### src/rtl/conv2d_unroll9.sv
// Fully parallel 3x3 convolution: nine concurrent multipliers feeding a
// balanced adder tree, with the result registered one edge after start.
module conv2d_unroll9 #(
    parameter int DATA_W = 8,
    parameter int OUT_W  = 16
) (
    input  logic              clk,
    input  logic              rst,
    input  logic              start,
    input  logic [DATA_W-1:0] in0,
    input  logic [DATA_W-1:0] in1,
    input  logic [DATA_W-1:0] in2,
    input  logic [DATA_W-1:0] in3,
    input  logic [DATA_W-1:0] in4,
    input  logic [DATA_W-1:0] in5,
    input  logic [DATA_W-1:0] in6,
    input  logic [DATA_W-1:0] in7,
    input  logic [DATA_W-1:0] in8,
    input  logic [DATA_W-1:0] k0,
    input  logic [DATA_W-1:0] k1,
    input  logic [DATA_W-1:0] k2,
    input  logic [DATA_W-1:0] k3,
    input  logic [DATA_W-1:0] k4,
    input  logic [DATA_W-1:0] k5,
    input  logic [DATA_W-1:0] k6,
    input  logic [DATA_W-1:0] k7,
    input  logic [DATA_W-1:0] k8,
    output logic [OUT_W-1:0]  out,
    output logic              done
);

    // Handshake: start is a valid with no ready (always accepted); done is a
    // one-cycle valid that qualifies out after the edge that sampled start.

    localparam int PROD_W = 2 * DATA_W;
    localparam int SUM_W  = 2 * DATA_W + 4;
    localparam int EXT_W  = (OUT_W > SUM_W) ? OUT_W : SUM_W;

    logic [DATA_W-1:0] px [9];
    logic [DATA_W-1:0] kx [9];
    logic [PROD_W-1:0] prod [9];

    assign px[0] = in0;
    assign px[1] = in1;
    assign px[2] = in2;
    assign px[3] = in3;
    assign px[4] = in4;
    assign px[5] = in5;
    assign px[6] = in6;
    assign px[7] = in7;
    assign px[8] = in8;

    assign kx[0] = k0;
    assign kx[1] = k1;
    assign kx[2] = k2;
    assign kx[3] = k3;
    assign kx[4] = k4;
    assign kx[5] = k5;
    assign kx[6] = k6;
    assign kx[7] = k7;
    assign kx[8] = k8;

    for (genvar i = 0; i < 9; i++) begin : g_mul
        assign prod[i] = px[i] * kx[i];
    end

    // Tree carries the full 20-bit width so no partial sum can overflow.
    logic [SUM_W-1:0] lvl1 [4];
    logic [SUM_W-1:0] lvl2 [2];
    logic [SUM_W-1:0] lvl3;
    logic [SUM_W-1:0] sum;
    logic [EXT_W-1:0] sum_ext;

    for (genvar j = 0; j < 4; j++) begin : g_lvl1
        assign lvl1[j] = SUM_W'(prod[2*j]) + SUM_W'(prod[2*j+1]);
    end

    assign lvl2[0] = lvl1[0] + lvl1[1];
    assign lvl2[1] = lvl1[2] + lvl1[3];
    assign lvl3    = lvl2[0] + lvl2[1];
    assign sum     = lvl3 + SUM_W'(prod[8]);
    assign sum_ext = EXT_W'(sum);

    // Result wraps modulo 2^OUT_W; out holds while start is low.
    always_ff @(posedge clk or negedge rst) begin
        if (!rst) begin
            out  <= '0;
            done <= 1'b0;
        end else begin
            done <= start;
            if (start) begin
                out <= sum_ext[OUT_W-1:0];
            end
        end
    end

endmodule

### config.mk
export PLATFORM = ihp-sg13g2
export DESIGN_NAME = conv2d_unroll9
export DESIGN_NICKNAME = d
export VERILOG_FILES = /design/src/rtl/conv2d_unroll9.sv
export SDC_FILE = /design/constraint.sdc
export NUM_CORES = 1
export LEC_CHECK = 0
export BUFFER_PORTS_ARGS = -buffer_cell sg13g2_buf_1
export CORE_MARGIN = 20
export CORE_UTILIZATION = 52
export CTS_CLUSTER_DIAMETER = 150
export CTS_CLUSTER_SIZE = 8
export DETAILED_ROUTE_END_ITERATION = 8
export GPL_ROUTABILITY_DRIVEN = 0
export GPL_TIMING_DRIVEN = 0
export PLACE_DENSITY = 0.71
export SYNTH_ARGS = -nofsm -noshare
export SYNTH_HDL_FRONTEND = slang
export SYNTH_SLANG_ARGS = --single-unit
### constraint.sdc
create_clock -name clk -period 5.7 [get_ports clk]
set_input_delay 1.425 -clock clk [delete_from_list [all_inputs] [get_ports clk]]
set_output_delay 1.425 -clock clk [all_outputs]
set_load 0.02 [all_outputs]
* Word-level counts from Yosys, hierarchy flattened
Cells that the tools add are included.
Storage, ports and cells: bits in latches 0, output and inout port bits 17, RAM bits 0, bits in registers 17, ROM bits 0, memories kept 0
Operators by class: multipliers 9, equal/unequal tests 0, div/mod/pow operators 0, mux-type cells 0, reductions and logical operators 0, bitwise operators 0, $lt $le $gt $ge 0, shifts and indexed selects 0, add/subtract/negate cells 8
Operator list (count):
- $mul 8x8->16 | 9
- $add 16x16->16 | 8

* Longest topological paths before layout
Gate-level depths: netlist (run 1).
depth after elaboration 5, mapped depth 36

* Worst setup path before layout (run 1)
No wires, ideal clock.
path kind input to register, start in k5[4], end reg out[15], slack 0.275 ns, stages on the path 32, data arrival time 5.306 ns, buffers on the path 4, path through buf_4 -> and2_1 -> buf_1 -> or3_1 -> a22oi_1 -> xor2_1 -> xor2_1 -> xnor2_1 -> o21ai_1 -> nand2_1 -> a21oi_1 -> or3_1 -> and2_1 -> xnor2_1 -> xnor2_1 -> xor2_1 -> xor2_1 -> xnor2_1 -> xnor2_1 -> xor2_1 -> xnor2_1 -> a221oi_1 -> buf_2 -> or4_1 -> nand4_1 -> or2_1 -> buf_4 -> o21ai_1 -> nand2_2 -> a221oi_1 -> xnor2_1 -> mux2_1
Between the ends: word-level cells in the longest chain between the ends 5
Ends and longest elaborated chain:
- start, declared | line 24 | input logic [DATA_W-1:0] k5,
- $mul 8x8->16 | line 64 | assign prod[i] = px[i] * kx[i];
- $add 16x16->16 | line 75 | assign lvl1[j] = SUM_W'(prod[2*j]) + SUM_W'(prod[2*j+1]);
- $add 16x16->16 | line 79 | assign lvl2[1] = lvl1[2] + lvl1[3];
- $add 16x16->16 | line 80 | assign lvl3 = lvl2[0] + lvl2[1];
- $add 16x16->16 | line 81 | assign sum = lvl3 + SUM_W'(prod[8]);
- end signal, assigned | line 92 | out <= sum_ext[OUT_W-1:0];
- end, declared | line 28 | output logic [OUT_W-1:0] out,
Every way passes these cells. A chain may end at the register's enable or synchronous reset.

* Final worst setup path (run 1)
start in in6[6], end reg out[13]
Between the ends: word-level cells in the longest chain between the ends 5
Ends and longest elaborated chain:
- start, declared | line 16 | input logic [DATA_W-1:0] in6,
- $mul 8x8->16 | line 64
- $add 16x16->16 | line 75
- $add 16x16->16 | line 79
- $add 16x16->16 | line 80
- $add 16x16->16 | line 81
Every way passes these cells.

==> out/qor.txt, run 1 <==
Die Y = 344 um
area grow syn2layout = 15.2%
Syn Nets = 4,776
CTS Hold Bufs = 0
Final Skew = 0 ps
Fmax = 171 MHz
Crit path largest cell delay = 200 ps
status = finished, violations left
synthesized area per cell = 10.4 um2
Final HPWL DP = 96.7 mm
sequential cell area fraction in the yosys report = 0.0173
cell total after placement = 4,857
Mapped Area = 48,200 um2
ant diodes = 0
CP max FO = 8
Die Area = 119,000 um2
RR Endpoint = out[14]
Critical Path AT = 5870 ps
maxcap violations = 0
GRT Total Usage = 0.121
nets = 5,476
final worst slack = -156 ps
hold path endpoint = out[2]
antenna violations before repair = 0
violated checks = setup timing
Worst Setup SP = in6[6]
DR vias = 31,700
clock sink total = 17
period utilisation layout = 1.03
clk slew on worst S/H paths = 20 ps
Total Routed Length = 118 mm
max-fanout violation count = 0
CTS tree = done
final setup violation count = 5
hold path cells = 2
insertion delay to the later sink of the worst-skew pair = 130 ps
post-route antenna net violation count = 0
vias in the first global route = 29,300
root buffer cell = buf_16
largest family of logic cells by synthesized area = simple AND/OR/NAND/NOR gates
Max clock buf depth = 2
Netlist cell types = 36
Gate Count Post-Synth = 4,629
num tapcells = 0
drt initial violations = 1,766
TritonCTS Buffers = 5
Final Instance Count excl. Fillers = 5,330
worst reg-to-reg setup slack = 5250 ps
core area = 90,700 um2
R2R Path Start = out[14]
Pre-Repair DR Iteration Count = 5
Fin Hold WS = 300 ps
Layout fillers = 5,371
CP most frequent cell = xnor2_1
DRC Markers = 0
WP data required = 5710 ps
CP endpoint kind = flop
io pins = 164
Crit Path Class = in2reg
min Tclk post-route = 5860 ps
Seq cells post-synth = 17
max-slew violations = 0
unrepaired setup endpoints after global routing = true
mux cell area share after synthesis = 0.0117
worst hold path class = reg2reg
predominant post-synthesis flop cell = dfrbpq_1
die width = 344 um
placement row count = 79
CP Launch Type = input pin
fraction of layout cells with a size suffix above 1 = 0.104
grt ovf = 0
Routed WL per cell = 22.2 um
first-pass GRT wire length = 179 mm
YS warnings = 1
Initial Util = 0.531
most frequent cells in the layout = nand2_1, xnor2_1, buf_1, o21ai_1, xor2_1
area fraction in and, or, nand and nor cells after synthesis = 0.337
largest net degree at the start of global routing = 9
min-delay src = out[2]
Hold Vio Cnt, Final = 0
Via density = 5.95
Slew HR = 0.797
commonest non-fill, non-tap cell in the layout = nand2_1
slowest CP cell = xnor2_1
Buffers on Ports = 35
H-tree depth = 2
XOR/XNOR Fraction of Synth Area = 0.337
r2r worst-path depth = 2
Worst-Margin Slew = 510 ps
Compound-Gate Fraction of Synth Area = 0.197
-- cell families after synthesis --
logic type      count (synthesis)
buf+inv                       524
xor+xnor                     1119
simple gates                 1970
flops                          17
compound gates                968
mux                            31
-- worst max-delay path, delay by kind of cell --
family          cells  cell delay, ps
buf+inv            13            1250
mux                 1             100
compound gates      5             500
simple gates        8             710
xor+xnor           13            1870
-- repair_timing --
item	CTS	global route
resized for setup	216	187
endpoints found under the hold margin	0	0
setup buffers	311	181
gates cloned	0	0
pin swaps	263	264
endpoints found under the setup margin	8	9
-- cell usage after synthesis (35+ instances only) --
library cell / instances / share of area
a21o_1: 102 / 0.027
a21oi_1: 282 / 0.053
a22oi_1: 122 / 0.027
and2_1: 117 / 0.022
buf_1: 219 / 0.033
buf_2: 115 / 0.022
buf_4: 48 / 0.014
inv_1: 106 / 0.012
nand2_1: 869 / 0.13
nand2b_1: 136 / 0.026
nand3_1: 74 / 0.014
nand3b_1: 35 / 0.0092
nand4_1: 83 / 0.019
nor2_1: 326 / 0.049
nor2b_1: 88 / 0.017
nor3_1: 45 / 0.0085
o21ai_1: 435 / 0.082
or2_1: 120 / 0.023
xnor2_1: 804 / 0.24
xor2_1: 315 / 0.095
-- final cells by class --
cell class | instances | area [um2] | share of cell area
clock buffers | 5 | 227 | 0.00408
repair buffers | 712 | 6530 | 0.118
plain buffers | 399 | 4300 | 0.0775
clock inverters | 3 | 16.3 | 0.000294
flip-flops and latches | 17 | 833 | 0.0150
multi-input cells | 4088 | 43000 | 0.775
inverters | 106 | 593 | 0.0107
-- per-layer routing --
layer / routed length [um] / global-route usage / vias up
Metal4: 7290 / 0.0000358 / 12
Metal2: 59300 / 0.296 / 14200
Metal1: - / - / 16400
Metal5: 117 / 0 / -
Metal3: 51700 / 0.199 / 1129
-- registers in the layout, indices dropped and copies added, names as in the netlist --
name  flops
done      1
out      16
-- worst max path at each step --
stage                         end  slack (ps)  cells after the start
after floorplan           out[15]         280                     32
after global placement    out[15]        -630                     32
after detailed placement  out[15]       -1040                     35
after CTS                 out[15]         -20                     33
after global routing       out[7]        -490                     45
final                     out[13]        -160                     40
-- metrics by stage --
stage / setup WS (ps) / TNS, ps / instance area [um2] / utilization
6_report: -156 / -642 / 55500 / 0.612
3_3_place_gp: -634 / -2300 / 48500 / 0.534
4_1_cts: -17.1 / -31.2 / 53300 / 0.588
5_1_grt: -489 / -2680 / 55500 / 0.612
2_1_floorplan: 275 / 0 / 48200 / -
3_5_place_dp: -1040 / -5270 / 49900 / 0.550
Power of run 1 is left out: the tool's default activity adds up to more than one toggle a clock period on the data nets, which glitch-free logic cannot reach.
==> inputs of run 2 (changes only) <==
--- a/config.mk
+++ b/config.mk
@@ -7,13 +7,13 @@
 export LEC_CHECK = 0
 export BUFFER_PORTS_ARGS = -buffer_cell sg13g2_buf_1
 export CORE_MARGIN = 20
-export CORE_UTILIZATION = 52
+export CORE_UTILIZATION = 55
 export CTS_CLUSTER_DIAMETER = 150
 export CTS_CLUSTER_SIZE = 8
 export DETAILED_ROUTE_END_ITERATION = 8
 export GPL_ROUTABILITY_DRIVEN = 0
 export GPL_TIMING_DRIVEN = 0
-export PLACE_DENSITY = 0.71
+export PLACE_DENSITY = 0.74
 export SYNTH_ARGS = -nofsm -noshare
 export SYNTH_HDL_FRONTEND = slang
 export SYNTH_SLANG_ARGS = --single-unit
==> out/qor.txt, run 2 (synthesis results as in run 1) <==
CTS Hold Bufs = 0
R2R Path Start = out[14]
Final Skew = 0 ps
Reg with most FFs = out
Hold Vio Cnt, Final = 0
GRT Total Usage = 0.128
WP data required = 5700 ps
DR vias = 31,400
r2r worst-path depth = 2
Pre-Repair DR Iteration Count = 5
Via density = 6.03
period utilisation layout = 1.06
RR Endpoint = out[14]
Slew HR = 0.781
Total Routed Length = 116 mm
nets = 5,354
first-pass GRT wire length = 179 mm
ant diodes = 0
io pins = 164
CP max FO = 8
max-slew violations = 0
Routed WL per cell = 22.3 um
Crit path largest cell delay = 280 ps
max-fanout violation count = 0
grt ovf = 0
cell count along the critical path = 34
antenna violations before repair = 0
worst hold path class = reg2reg
cell total after placement = 4,857
Die Area = 113,000 um2
post-route antenna net violation count = 0
Worst-Margin Slew = 549 ps
clock sink total = 17
slowest CP cell = xnor2_1
unrepaired setup endpoints after global routing = true
CP most frequent cell = xnor2_1
fraction of layout cells with a size suffix above 1 = 0.0906
Layout fillers = 5,069
DRC Markers = 0
Buffers on Ports = 35
root buffer cell = buf_16
Die Y = 336 um
TritonCTS Buffers = 5
Initial Util = 0.560
largest net degree at the start of global routing = 9
Fmax = 165 MHz
vias in the first global route = 29,200
Max clock buf depth = 2
violated checks = setup timing
final worst slack = -350 ps
Buf+Inv Stages, Crit Path = 9
status = finished, violations left
most frequent cells in the layout = nand2_1, xnor2_1, buf_1, o21ai_1, nor2_1
worst reg-to-reg setup slack = 5240 ps
max reg flops = 16
Worst Setup SP = k1[4]
area occupied by multi-input gates = 42,900 um2
Setup TNS Final = -1390 ps
placement row count = 77
Final Instance Count excl. Fillers = 5,208
final setup violation count = 7
H-tree depth = 2
CTS tree = done
die width = 336 um
core area = 86,100 um2
Final HPWL DP = 96.3 mm
area grow syn2layout = 11.8%
clk slew on worst S/H paths = 20 ps
drt initial violations = 1,925
min Tclk post-route = 6050 ps
Critical Path AT = 6050 ps
CP endpoint kind = flop
Crit Path Class = in2reg
commonest non-fill, non-tap cell in the layout = nand2_1
num tapcells = 0
maxcap violations = 0
CP Launch Type = input pin
crit path capture = out[14]
top flop regs = out (16), done (1)
delay-heaviest family, CP = XOR/XNOR gates
register area = 833 um2
insertion delay to the later sink of the worst-skew pair = 130 ps
[run 2: cell count changes in the layout (fill, tap and decap cells not counted), sizes merged]
cell / change
buf: -122
[run 2: stage by stage]
step,util,cell area (um2),hold WS [ps],setup slack [ps]
after floorplan,-,48200,335,275
after global placement,0.563,48500,288,-670
after detailed placement,0.579,49900,287,-986
after CTS,0.613,52700,291,-77.2
after global routing,0.626,53900,311,-676
final,0.626,53900,291,-350
[run 2: what timing repair did]
| action | CTS | global route |
|---|---|---|
| pin swaps | 223 | 171 |
| hold endpoints to repair | 0 | 0 |
| setup buffers | 245 | 108 |
| resized for setup | 178 | 83 |
| endpoints found under the setup margin | 8 | 9 |
[run 2: worst min-delay path, stage by stage (launching register included)]
cell	delay, ps
dfrbpq_1	170
nor2_1	50
a21oi_1	30
[run 2: worst min-delay path by stage]
stage           start      to  cells after the start
5_1_grt        out[3]  out[3]                      2
4_1_cts        out[3]  out[3]                      2
3_3_place_gp   out[3]  out[3]                      2
2_1_floorplan  out[2]  out[2]                      2
3_5_place_dp   out[3]  out[3]                      2
6_report       out[3]  out[3]                      2
[run 2: routing by layer]
metal	track usage	share of wire	wire (um)
Metal2	0.313	0.50	58100
Metal4	0.00313	0.061	7070
Metal5	0	0.00061	71
Metal3	0.205	0.44	50800
[run 2: final cells by class]
cell class,count,share of cell area
plain buffers,412,0.0805
clock inverters,3,0.000303
multi-input cells,4088,0.796
clock buffers,5,0.00421
inverters,106,0.0110
flip-flops and latches,17,0.0155
repair buffers,577,0.0926
Power of run 2 is left out for the same reason.
==> inputs of run 3 (changes only) <==
--- a/config.mk
+++ b/config.mk
@@ -6,13 +6,11 @@
 export NUM_CORES = 1
 export LEC_CHECK = 0
 export BUFFER_PORTS_ARGS = -buffer_cell sg13g2_buf_1
-export CORE_MARGIN = 20
 export CORE_UTILIZATION = 55
 export CTS_CLUSTER_DIAMETER = 150
 export CTS_CLUSTER_SIZE = 8
 export DETAILED_ROUTE_END_ITERATION = 8
 export GPL_ROUTABILITY_DRIVEN = 0
-export GPL_TIMING_DRIVEN = 0
 export PLACE_DENSITY = 0.74
 export SYNTH_ARGS = -nofsm -noshare
 export SYNTH_HDL_FRONTEND = slang
==> out/qor.txt, run 3 (synthesis results as in run 1) <==
clock sink total = 17
CTS tree = done
commonest non-fill, non-tap cell in the layout = nand2_1
Die Area = 110,000 um2
DR vias = 31,500
first-pass GRT wire length = 166 mm
most frequent cells in the layout = nand2_1, xnor2_1, buf_1, o21ai_1
drt initial violations = 1,991
min Tclk post-route = 5660 ps
grt ovf = 0
CP Launch Type = input pin
Routed WL per cell = 21.3 um
Crit Path Class = in2reg
nets = 5,402
Via density = 5.99
Hold Vio Cnt, Final = 0
worst hold path class = reg2reg
Slew HR = 0.828
CP endpoint kind = flop
Initial Util = 0.560
ant diodes = 0
vias in the first global route = 28,100
WP data required = 5710 ps
Pre-Repair DR Iteration Count = 5
Layout fillers = 5,039
status = completed
Buffers on Ports = 163
maxcap violations = 0
DRC Markers = 0
H-tree depth = 2
worst reg-to-reg setup slack = 5270 ps
unrepaired setup endpoints after global routing = true
Critical Path AT = 5670 ps
TritonCTS Buffers = 5
Fin Hold WS = 299 ps
area grow syn2layout = 12.0%
die width = 331 um
io pins = 164
fraction of layout cells with a size suffix above 1 = 0.0879
Final HPWL DP = 93.0 mm
insertion delay to the later sink of the worst-skew pair = 130 ps
GRT Total Usage = 0.121
clk slew on worst S/H paths = 20 ps
placement row count = 77
Total Routed Length = 112 mm
CP max FO = 7
root buffer cell = buf_16
Reg with most FFs = out
Worst-Margin Slew = 431 ps
Fmax = 177 MHz
max reg flops = 16
Die Y = 331 um
num tapcells = 0
max-slew violations = 0
Max clock buf depth = 2
max-fanout violation count = 0
core area = 86,100 um2
period utilisation layout = 0.993
top flop regs = out (16), done (1)
Final Skew = 0 ps
final setup violation count = 0
antenna violations before repair = 0
largest net degree at the start of global routing = 9
post-route antenna net violation count = 0
CTS Hold Bufs = 0
==> run 3: final cells by class <==
type,instances,area (um2),share of cell area
repair buffers,1037,9230,0.171
flip-flops and latches,17,833,0.0154
inverters,106,581,0.0108
clock buffers,5,227,0.00420
clock inverters,3,16.3,0.000302
multi-input cells,4088,43100,0.798
==> run 3: metal layers <==
metal,up-vias,wire (um),global-route usage
Metal1,16300,-,-
Metal2,14000,56800,0.289
Metal3,1141,48700,0.200
Metal4,7,6640,0.00170
Metal5,-,41,0
==> run 3: worst paths after layout <==
check / start / to / cells past startpoint
min reg2reg: out[3] / out[3] / 2
min: out[3] / out[3] / 2
max: in7[2] / out[15] / 27
min in group asynchronous: rst / done / 1
max in group asynchronous: rst / out[9] / 3
max reg2reg: out[14] / out[14] / 2
==> run 3: repair_timing <==
| action | 4_1_cts | 5_1_grt |
|---|---|---|
| setup buffers | 5 | 316 |
| gates resized for setup | 0 | 433 |
| setup endpoints to repair | 1 | 6 |
| pin swaps | 2 | 457 |
==> run 3: worst max-delay path: stages <==
cell,delay [ps]
buf_2,100
buf_8,100
xor2_1,150
a22oi_1,130
o21ai_1,150
xor2_1,180
xor2_1,140
xor2_1,180
xnor2_1,140
xnor2_1,250
xnor2_1,220
xnor2_1,220
xor2_1,180
xor2_1,150
xnor2_1,130
xnor2_1,170
xor2_1,160
xnor2_1,110
a221oi_1,240
or4_1,140
nand4_1,170
or2_1,160
o21ai_1,150
nand2_2,80
a221oi_1,190
xnor2_1,130
mux2_1,110
==> run 3: through the flow <==
stage           util  instances  TNS, ps  setup slack (ps)  area (um2)
6_report       0.627       5256        0              41.6       54000
5_1_grt        0.627       5256    -1160              -285       54000
4_1_cts        0.578       4941        0              2.90       49700
3_5_place_dp   0.575       4928     -509              -171       49500
3_3_place_gp   0.575       4928    -28.6             -28.3       49500
2_1_floorplan      -       4629        0               275       48200
Power of run 3 is left out for the same reason.
